`src/rtl/seq_player_pkg.sv`:
```
// seq_player_pkg: shared game widths and playback FSM state encoding
package seq_player_pkg;
  localparam int SYM_W_DEF   = 4;
  localparam int ROUND_W_DEF = 4;
  localparam int BLANK_SYM   = 0;
  typedef enum logic [2:0] {
    S_IDLE,
    S_FETCH,
    S_LOAD,
    S_SHOW,
    S_GAP,
    S_DONE
  } state_t;
endpackage

```
`src/rtl/seq_player_dwell.sv`:
```
// dwell_counter: tick-gated dwell counter with clear and terminal-count compare
module dwell_counter #(
  parameter int W = 8
) (
  input  logic         clock,
  input  logic         reset,
  input  logic         clr,
  input  logic         inc,
  input  logic [W-1:0] term,
  output logic         tc
);
  logic [W-1:0] cnt_q, cnt_d;
  always_comb cnt_d = clr ? '0 : inc ? cnt_q + W'(1) : cnt_q;
  always_ff @(posedge clock or negedge reset)
    if (!reset) cnt_q <= '0;
    else        cnt_q <= cnt_d;
  assign tc = cnt_q == term;
endmodule

```
`src/rtl/seq_player.sv`:
```
// seq_player: replays the stored symbol sequence on the LEDs, then raises end_fpga
module seq_player
  import seq_player_pkg::*;
#(
  parameter int SYM_W     = SYM_W_DEF,
  parameter int ROUND_W   = ROUND_W_DEF,
  parameter int ON_TICKS  = 2,
  parameter int OFF_TICKS = 1,
  parameter int TICK_W    = 8
) (
  input  logic               clock,
  input  logic               reset,
  input  logic               en,
  input  logic [ROUND_W-1:0] round,
  input  logic               tick,
  output logic [ROUND_W-1:0] rom_addr,
  input  logic [SYM_W-1:0]   rom_data,
  output logic [SYM_W-1:0]   leds,
  output logic               busy,
  output logic               end_fpga
);
  state_t             state_q, state_d;
  logic               en_q;
  logic [ROUND_W-1:0] idx_q, idx_d, last_q, last_d;
  logic [SYM_W-1:0]   leds_q, leds_d;
  logic               start, dwell, tc, step, active;
  assign start  = en & ~en_q;
  assign dwell  = state_q == S_SHOW || state_q == S_GAP;
  assign active = state_q == S_FETCH || state_q == S_LOAD || dwell;
  assign step   = tick & tc;
  // Counter is held clear outside SHOW/GAP and restarts at each dwell boundary
  dwell_counter #(.W(TICK_W)) u_dwell (
    .clock (clock),
    .reset (reset),
    .clr   (~dwell | step),
    .inc   (tick),
    .term  (state_q == S_SHOW ? TICK_W'(ON_TICKS - 1) : TICK_W'(OFF_TICKS - 1)),
    .tc    (tc)
  );
  always_comb begin
    state_d = state_q;
    idx_d   = idx_q;
    last_d  = last_q;
    leds_d  = leds_q;
    case (state_q)
      S_IDLE: begin
        leds_d = '0;
        if (start) begin
          idx_d   = '0;
          last_d  = round;
          state_d = S_FETCH;
        end
      end
      S_FETCH: state_d = S_LOAD;
      S_LOAD: begin
        leds_d  = rom_data;
        state_d = S_SHOW;
      end
      S_SHOW:
        if (step) begin
          leds_d  = '0;
          state_d = S_GAP;
        end
      S_GAP:
        if (step) begin
          // compare before increment so idx never wraps at the max round
          if (idx_q == last_q) state_d = S_DONE;
          else begin
            idx_d   = idx_q + ROUND_W'(1);
            state_d = S_FETCH;
          end
        end
      S_DONE: if (!en) state_d = S_IDLE;
      default: state_d = S_IDLE;
    endcase
    if (!en && active) begin
      state_d = S_IDLE;
      leds_d  = '0;
    end
  end
  always_ff @(posedge clock or negedge reset)
    if (!reset) begin
      state_q <= S_IDLE;
      en_q    <= 1'b0;
      idx_q   <= '0;
      last_q  <= '0;
      leds_q  <= '0;
    end else begin
      state_q <= state_d;
      en_q    <= en;
      idx_q   <= idx_d;
      last_q  <= last_d;
      leds_q  <= leds_d;
    end
  assign rom_addr = idx_q;
  assign leds     = leds_q;
  assign busy     = active;
  assign end_fpga = state_q == S_DONE;
endmodule

```
`config.mk`:
```
export PLATFORM = ihp-sg13g2
export DESIGN_NAME = seq_player
export DESIGN_NICKNAME = d
export VERILOG_FILES = /design/src/rtl/seq_player_pkg.sv /design/src/rtl/seq_player_dwell.sv /design/src/rtl/seq_player.sv
export SDC_FILE = /design/constraint.sdc
export NUM_CORES = 1
export LEC_CHECK = 0
export ABC_AREA = 1
export BUFFER_PORTS_ARGS = -buffer_cell sg13g2_buf_4
export CAP_MARGIN = 20
export CELL_PAD_IN_SITES_DETAIL_PLACEMENT = 1
export CELL_PAD_IN_SITES_GLOBAL_PLACEMENT = 2
export CORE_UTILIZATION = 30
export DETAILED_ROUTE_END_ITERATION = 10
export PLACE_DENSITY_LB_ADDON = 0.08
export SYNTH_ARGS = -nofsm -noshare
export SYNTH_HDL_FRONTEND = slang
export SYNTH_SLANG_ARGS = --single-unit
```
`constraint.sdc`:
```
create_clock -name clock -period 1.6 [get_ports clock]
set_clock_uncertainty 0.1 [all_clocks]
set_input_delay 0.08 -clock clock [delete_from_list [all_inputs] [get_ports clock]]
set_output_delay 0.08 -clock clock [all_outputs]
set_load 0.1 [all_outputs]
```
==> impl_metrics.csv, run 1 <==
group,metric,value,unit
floorplan,dieArea,15600,um^2
setup_path,cpLargestDelayFamily,"simple AND/OR/NAND/NOR gates",
synth,synth_top_area_share,48.6,%
detailed_routing,drt_iter0_markers,23,
cts,clock_latency,190,ps
setup_path,path_class,"reg -> reg",
setup_path,required,1580,ps
detailed_routing,finalWirelength,4.75,mm
floorplan,die_w,125,um
timing,drv_fanout,0,
final_layout,mostFrequentLayoutCells,"buf_4, dfrbpq_1, nand2_1",
final_layout,fin_area,2970,um^2
power,ir_worst_vdd,6.17,mV
cts,cts_resized,0,
global_routing,antenna_found_initial,0,
final_layout,seqCellArea,1180,um^2
power,p_sw_share,37.0,%
detailed_routing,vias_per_cell,5.65,
global_routing,grt_pass1_vias,1273,
final_layout,num_antenna_cells,0,
run_status,status,"finished, final reports clean",
power,intPower,1410,uW
timing,worst_slew_pin_slew,257,ps
setup_path,worst_path_max_delay_cell,"dfrbpq_1",
setup_path,critPathMaxStageDelay,290,ps
timing,fin_crit,1340,ps
place,dpl.hpwl,3.73,mm
place,place_area,2720,um^2
floorplan,pin_count,22,
synth,yosysSeqAreaShare,48.6,%
detailed_routing,routedWlPerCell,24.0,um
detailed_routing,drt.antenna.violating_nets,0,
timing,hold_viol,0,
timing,finalSetupTns,0,ps
final_layout,num-fill-cells,564,
power,leakagePower,0.296,uW
timing,rsz0062_at_grt,"false",
synth,syn_area_per_cell,15.3,um^2
global_routing,grt_usage,4.49,%
detailed_routing,vias,1118,
synth,synth.ff_latch_count,24,
synth,netlist_instances,158,
floorplan,rows,23,
timing,slew_headroom,89.7,%
setup_path,critPathMaxFanout,8,
place,port_buffers,21,
timing,setup_viol,0,
final_layout,syn_to_final_growth,22.9,%
synth,syn_area,2420,um^2
synth,yosys.cell_types.count,23,
final_layout,final_common_cell,"buf_4",
cts,cts_max_level,2,
power,power.total,2240,uW
power,clockPowerShare,11.0,%
synth,yosys_warnings,1,
setup_path,cp.buffers_inverters,2,
timing,final_max_slew_viol_count,0,
detailed_routing,drc,0,
final_layout,drive_above_1_share,24.2,%
power,seqPwrFrac,49.0,%
timing,fin_crit_sh,84.0,%
timing,hold_ws,207,ps
power,p_sw,829,uW
cts,cts_root_buf,"buf_4",
synth,yosys.area.top_type,"dfrbpq_1",
cts,cts_tree,"done",
setup_path,end_kind,"flip-flop",
setup_path,crit_top_cell,"nand2_2",
setup_path,r2r_setup_slack,260,ps
cts,clock-sinks,24,
power,powerDensity,754,nW/um^2
synth,synthTopCellsByArea,"dfrbpq_1, nand2_1, nand3_1",
final_layout,utilization,38.3,%
final_layout,final_nets,212,
detailed_routing,dr.pass1.iters,3,
cts,cts.clk_slew.worst_paths,50,ps
floorplan,tapCellCount,0,
floorplan,start_util,31.1,%
floorplan,fp.coreArea,7760,um^2
cts,cts_made_buffers,5,
timing,clock.fmax,744,MHz
synth,syn-num-nets,170,
final_layout,multi_input_area,1090,um^2
global_routing,grt.overflow.total,0,
setup_path,worst_ep_arrival_time,1320,ps
global_routing,grt_first_pass_wirelength,7.78,mm
setup_path,cp-start-kind,"flip-flop",
setup_path,path_cells,"inv_4, nand3_1, nor2b_2, nand2_2, nand2_2, buf_1, nand4_1, nand2_1",
min_path,hold_path_class,"reg -> reg",
floorplan,die_y,125,um
global_routing,grt_max_degree,9,
job,maxCapViolations,0,
cts,clockBufferDepth,2,
place,finalWeightedCongestion,0.488,
power,p_comb_share,40.0,%
power groups by stage:
| stage | clock (uW) | combinational, uW | sequential [uW] |
|---|---|---|---|
| after global placement | 0 | 883 | 1100 |
| after floorplan | 0 | 572 | 1230 |
| after detailed placement | 0 | 883 | 1110 |
| after CTS | 260 | 905 | 1100 |
| final | 247 | 895 | 1100 |
| after global routing | 282 | 969 | 1110 |
logic make-up (layout without fill, tap and decap cells):
family	after synthesis	count (layout)	share of synthesized area, %
flops	24	24	48.6
buf+inv	20	60	6.53
xor+xnor	5	5	3.00
compound gates	9	9	3.45
mux	4	4	3.00
simple gates	96	96	35.4
flip-flops by register name, summed over array words and instances, names as in the netlist:
signal,flops
u_dwell.cnt_q,8
last_q,4
leds,4
rom_addr,4
state_q,3
en_q,1
routing by layer:
metal	wire length [um]	track usage, %
Metal2	2680	11.2
Metal5	0	0
Metal3	2050	7.27
Metal4	13	0
final timing paths:
kind	from	end	cells past startpoint
hold reg to reg	leds[0]	leds[0]	2
setup / recovery	state_q[2]	leds[1]	8
min in group asynchronous	reset	leds[1]	2
max in group asynchronous	reset	u_dwell.cnt_q[0]	3
setup reg to reg	state_q[2]	leds[1]	8
hold / removal	leds[0]	leds[0]	2
cells in the mapped netlist:
library cell and number:
a21oi_1 2, a22oi_1 1, buf_8 2, dfrbpq_1 24, inv_1 13, inv_2 4
inv_4 1, mux2_1 4, nand2_1 21, nand2_2 9, nand2b_1 4, nand3_1 15
nand3b_1 1, nand4_1 6, nor2_1 17, nor2_2 5, nor2b_1 6, nor2b_2 1
nor3_1 9, nor3_2 1, nor4_1 1, o21ai_1 6, xor2_1 5
worst register-to-register path: cells and delay by family (launching register included):
family / cells / stage delay [ps]
DFF: 1 / 290
and+or+nand+nor: 6 / 610
buffers and inverters: 2 / 240
what timing repair did:
action | 4_1_cts | 5_1_grt
hold buffers | 11 | 0
setup buffers | 0 | 0
endpoints found under the hold margin | 15 | 0
metrics by stage:
| step | std cells | worst slack, ps |
|---|---|---|
| floorplan | 158 | 171 |
| global placement | 182 | 255 |
| detailed placement | 182 | 259 |
| CTS | 198 | 239 |
| global route | 198 | 124 |
| finish | 198 | 256 |
layout make-up:
cell class,instances,area share [%]
clock buffers,5,2.44
flip-flops and latches,24,39.6
repair buffers,37,17.5
inverters,18,3.73
multi-input cells,114,36.7
Note: power is estimated with default switching activity, not from simulation.
==> run 2, diff against run 1 <==
clock period = 1.31 ns   (was 1.6 ns; I/O delays follow)
==> run 2 against run 1 <==
- clock power rose by 35%
- combinational power up 31%
- core utilization grew 1.5 points
- critical path type is now in -> reg
- largest power group unchanged
==> impl_metrics.csv, run 2 (synthesis gave the netlist of run 1 again) <==
group,metric,value,unit
setup_path,r2r_setup_slack,120,ps
timing,drv_fanout,0,
global_routing,grt.overflow.total,0,
min_path,hold-path-endpoint,"leds[1]",
final_layout,seqCellArea,1180,um^2
timing,rsz0062_at_grt,"false",
final_layout,num_antenna_cells,0,
setup_path,worst_ep_arrival_time,1160,ps
setup_path,cp.depth,11,
setup_path,worst_path_max_delay_cell,"dlygate4sd3_1",
final_layout,final_nets,222,
final_layout,mostFrequentLayoutCells,"buf_4, nand2_1, dfrbpq_1",
floorplan,die_y,125,um
final_layout,largest_reg_flops,8,
final_layout,num-fill-cells,560,
min_path,hold_path_class,"reg -> reg",
job,maxCapViolations,0,
place,port_buffers,21,
timing,clock.fmax,834,MHz
global_routing,grt_use_metal2,11.3,%
timing,worst_slew_pin_slew,284,ps
power,powerDensity,918,nW/um^2
floorplan,die_w,125,um
setup_path,r2r_cells,8,
global_routing,gr-usage-metal4,0,%
detailed_routing,dr_wl_metal3,2.06,mm
setup_path,critPathMaxStageDelay,350,ps
detailed_routing,drt_iter0_markers,36,
run_status,status,"finished, final reports clean",
final_layout,syn_to_final_growth,27.8,%
timing,finalSetupTns,0,ps
timing,fin_crit,1200,ps
setup_path,end_kind,"flip-flop",
floorplan,start_util,31.1,%
power,ir_worst_vdd,5.29,mV
detailed_routing,drc,0,
cts,clock-sinks,24,
final_layout,utilization,39.8,%
detailed_routing,wl_metal2,2.72,mm
detailed_routing,dr.pass1.iters,4,
timing,slew_headroom,88.7,%
final_layout,multi_input_area,1090,um^2
setup_path,worstReg2RegStart,"state_q[2]",
setup_path,cp.buffers_inverters,4,
min_path,holdCritStartpoint,"leds[1]",
detailed_routing,drt.antenna.violating_nets,0,
detailed_routing,finalWirelength,4.79,mm
floorplan,tapCellCount,0,
final_layout,final_common_cell,"buf_4",
final_layout,drive_above_1_share,27.0,%
setup_path,crit_top_cell,"nand2_1",
floorplan,pin_count,22,
timing,fin_crit_sh,91.5,%
setup_path,cp-start-kind,"input pin",
cts,cts_tree,"done",
setup_path,critPathMaxFanout,8,
detailed_routing,vias,1141,
cts,cts.clk_slew.worst_paths,50,ps
global_routing,grt_use_metal3,7.20,%
setup_path,required,1270,ps
setup_path,path_class,"in -> reg",
detailed_routing,wl_metal4,11,um
cts,cts_root_buf,"buf_4",
min_path,min_path_cells,2,
timing,final_max_slew_viol_count,0,
global_routing,grt.busiest_layer,"Metal2",
global_routing,antenna_found_initial,0,
timing,hold_viol,0,
power,leakagePower,0.289,uW
setup_path,cpLargestDelayFamily,"buffers and inverters",
cts,clock_latency,200,ps
floorplan,fp.coreArea,7760,um^2
global_routing,grt_first_pass_wirelength,7.82,mm
floorplan,rows,23,
cts,cts_max_level,2,
setup_path,path_cells,"dlygate4sd3_1, buf_4, inv_2, nor2_2, nand2_1, nor2_2, nand2_1, nand2_1, nand3_1, buf_2, o21ai_1",
timing,setup_viol,0,
global_routing,grt_pass1_vias,1273,
detailed_routing,vias_per_cell,5.41,
detailed_routing,routedWlPerCell,22.7,um
global_routing,grt_max_degree,9,
floorplan,dieArea,15600,um^2
final_layout,top_register,"u_dwell.cnt_q",
cts,clockBufferDepth,2,
place,dpl.hpwl,3.83,mm
global_routing,grt_usage,4.50,%
cts,cts_made_buffers,5,
setup_path,timing.rr.end,"leds[3]",
place,finalWeightedCongestion,0.499,
## run 2: worst max-delay path by stage
stage               slack [ps]       start           to
floorplan                  -60  state_q[0]   state_q[2]
global placement           110  state_q[1]   state_q[1]
detailed placement         110  state_q[1]  rom_addr[0]
CTS                         60        tick  rom_addr[0]
global route                20  state_q[0]  rom_addr[3]
finish                     110        tick  rom_addr[0]
## run 2: worst reg2reg max path: stages, from the launching register on
cell and delay (ps):
dfrbpq_2 220, buf_1 110, nor3_2 60, a21oi_1 120, nand2_2 100, nand2_2 70, buf_4 120, nand4_1 110
nand2_1 60
## run 2: power by group
part / switching, uW / total (uW) / internal (uW)
combinational: 763 / 1170 / 404
sequential: 104 / 1330 / 1230
clock: 167 / 334 / 167
## run 2: layout make-up
class | instances | area share, %
clock buffers | 8 | 3.06
inverters | 18 | 3.64
multi-input cells | 114 | 35.4
flip-flops and latches | 24 | 38.3
repair buffers | 47 | 19.6
## run 2: layer usage
layer   vias to the layer above  part of all wire, %
Metal2                      495                   57
Metal1                      642                    -
Metal4                        0                 0.23
Metal5                        -                    0
Metal3                        4                   43
## run 2: repair_timing
| action | in CTS | in global routing |
|---|---|---|
| hold buffers | 11 | 0 |
| setup buffers | 0 | 6 |
| gates resized for setup | 0 | 2 |
| setup endpoints to repair | 0 | 8 |
| endpoints found under the hold margin | 14 | 0 |
## run 2: per-stage QoR
stage	total power (uW)	setup WS, ps	cells	cell area [um^2]	hold slack, ps
final	2830	112	211	3090	212
after global routing	2980	24.9	211	3090	240
after CTS	2840	59.2	205	3040	217
after detailed placement	2470	106	186	2760	68.7
after global placement	2450	110	186	2760	68.4
after floorplan	2210	-59.8	158	2430	-2.27
==> run 3, diff against run 2 <==
==> constraint.sdc (replaced) <==
create_clock -name clock -period 1.31 [get_ports clock]
set_clock_uncertainty 0.1 [all_clocks]
set_input_delay 0.262 -clock clock [delete_from_list [all_inputs] [get_ports clock]]
set_output_delay 0.262 -clock clock [all_outputs]
set_load 0.1 [all_outputs]
==> run 3 against run 2 <==
- global-route usage did not move
- die area did not move
- combinational power grew 5%
- highest routed layer is now Metal3
- hold slack worse by 140 ps
- largest power group unchanged
- critical path type is now reg -> out
- power grew 1.8%
==> impl_metrics.csv, run 3 (synthesis gave the netlist of run 1 again) <==
group,metric,value,unit
setup_path,critPathMaxFanout,4,
timing,slew_headroom,90.3,%
cts,cts_root_buf,"buf_4",
power,intPower,1850,uW
place,dpl.hpwl,3.89,mm
final_layout,fin_cells,204,
global_routing,grt.overflow.total,0,
global_routing,grt_first_pass_wirelength,7.90,mm
power,p_sw,1040,uW
global_routing,grt_max_degree,9,
floorplan,dieArea,15600,um^2
final_layout,drive_above_1_share,29.4,%
setup_path,cp-start-kind,"flip-flop",
power,p_comb_share,42.7,%
floorplan,start_util,31.1,%
setup_path,worst_path_max_delay_cell,"dfrbpq_2",
final_layout,final_nets,215,
detailed_routing,dr.pass1.iters,3,
timing,drv_fanout,0,
timing,worst_slew_pin_slew,243,ps
floorplan,fp.coreArea,7760,um^2
cts,clock-sinks,24,
min_path,min_path_cells,1,
setup_path,r2r_setup_slack,110,ps
power,leakagePower,0.294,uW
place,dp.cells,192,
final_layout,num-fill-cells,574,
final_layout,num_antenna_cells,0,
setup_path,path_cells,"nand3_1, nor2b_2, nand2_2, buf_8",
final_layout,multi_input_area,1100,um^2
timing,setup_viol,0,
final_layout,syn_to_final_growth,22.5,%
place,port_buffers,21,
detailed_routing,finalWirelength,4.76,mm
final_layout,largest_reg_flops,8,
power,seqPwrFrac,45.6,%
cts,cts_made_buffers,5,
setup_path,path_class,"reg -> out",
setup_path,cp.buffers_inverters,1,
detailed_routing,drc,0,
setup_path,cpLargestDelayFamily,"simple AND/OR/NAND/NOR gates",
cts,clock_latency,190,ps
cts,hold_buffers,0,
floorplan,tapCellCount,0,
timing,finalSetupTns,0,ps
setup_path,end_kind,"output port",
floorplan,rows,23,
global_routing,grt_usage,4.50,%
detailed_routing,vias,1124,
final_layout,mostFrequentLayoutCells,"buf_4, nand2_1, dfrbpq_1",
timing,fin_crit,1230,ps
setup_path,worstReg2RegStart,"state_q[1]",
final_layout,fin_area,2960,um^2
power,p_sw_share,36.0,%
power,powerDensity,974,nW/um^2
timing,clock.fmax,811,MHz
setup_path,r2r_cells,9,
floorplan,pin_count,22,
cts,cts_tree,"done",
floorplan,die_w,125,um
detailed_routing,drt.antenna.violating_nets,0,
cts,clockBufferDepth,2,
place,finalWeightedCongestion,0.497,
job,maxCapViolations,0,
setup_path,timing.rr.end,"leds[1]",
power,power.total,2880,uW
min_path,hold_path_class,"in -> reg",
run_status,status,"finished, final reports clean",
power,clockPowerShare,11.7,%
timing,hold_viol,0,
floorplan,die_y,125,um
cts,cts_max_level,2,
detailed_routing,drt_iter0_markers,49,
final_layout,final_common_cell,"buf_4",
timing,fin_crit_sh,94.2,%
detailed_routing,routedWlPerCell,23.3,um
setup_path,critPathMaxStageDelay,220,ps
global_routing,antenna_found_initial,0,
global_routing,grt_pass1_vias,1294,
detailed_routing,vias_per_cell,5.51,
min_path,hold-path-endpoint,"en_q",
cts,cts.clk_slew.worst_paths,50,ps
power,ir_worst_vdd,3.91,mV
place,place_area,2810,um^2
min_path,holdCritStartpoint,"en",
final_layout,seqCellArea,1180,um^2
timing,rsz0062_at_grt,"false",
setup_path,required,950,ps
final_layout,top_register,"u_dwell.cnt_q",
timing,final_max_slew_viol_count,0,
setup_path,worst_ep_arrival_time,870,ps
## run 3: changes by cell type in the layout (fill, tap and decap cells not counted)
cell	change
buf_1	+2
a21oi_1	-1
buf_2	+1
buf_8	+1
dlygate4sd3_1	-11
a21oi_2	+1
## run 3: how the worst max path moves through the flow
stage | start | end | slack [ps] | depth (start not counted)
global placement | tick | rom_addr[0] | -8 | 9
CTS | state_q[1] | busy | 10 | 5
global route | state_q[1] | busy | 7 | 6
detailed placement | tick | rom_addr[3] | -50 | 9
finish | state_q[0] | busy | 80 | 4
floorplan | state_q[0] | state_q[2] | -60 | 8
## run 3: through the flow
step                      worst slack (ps)  utilization [%]  hold slack [ps]
final                                 76.2             38.1             68.1
after global routing                  6.60             38.1             53.8
after CTS                             12.1             37.8             60.8
after detailed placement             -54.6             36.2              201
after global placement               -7.98             36.2              192
after floorplan                      -59.8                -              188
## run 3: timing repair
item                       CTS  global route
setup buffers                2             2
pin swaps                    2             1
setup endpoints to repair    5             6
resized for setup            3             2
## run 3: area by class of cell
| type | instances | share of cell area (%) |
|---|---|---|
| sequential | 24 | 40.0 |
| clock buffer | 8 | 3.19 |
| timing repair buffer | 40 | 15.9 |
| multi-input combinational | 114 | 37.1 |
| inverter | 18 | 3.80 |
## run 3: metal layers
layer	wire, um	vias to the layer above	GRT usage [%]
Metal1	-	625	-
Metal2	2740	499	11.9
Metal3	2020	0	6.76
Metal4	0	0	0
Metal5	0	-	0
## run 3: power by group through the flow
| stage | logic, uW | registers (uW) | clock network [uW] |
|---|---|---|---|
| after global routing | 1340 | 1330 | 378 |
| after CTS | 1200 | 1320 | 346 |
| after global placement | 1140 | 1330 | 0 |
| final | 1230 | 1320 | 336 |
| after detailed placement | 1150 | 1330 | 0 |
| after floorplan | 699 | 1510 | 0 |
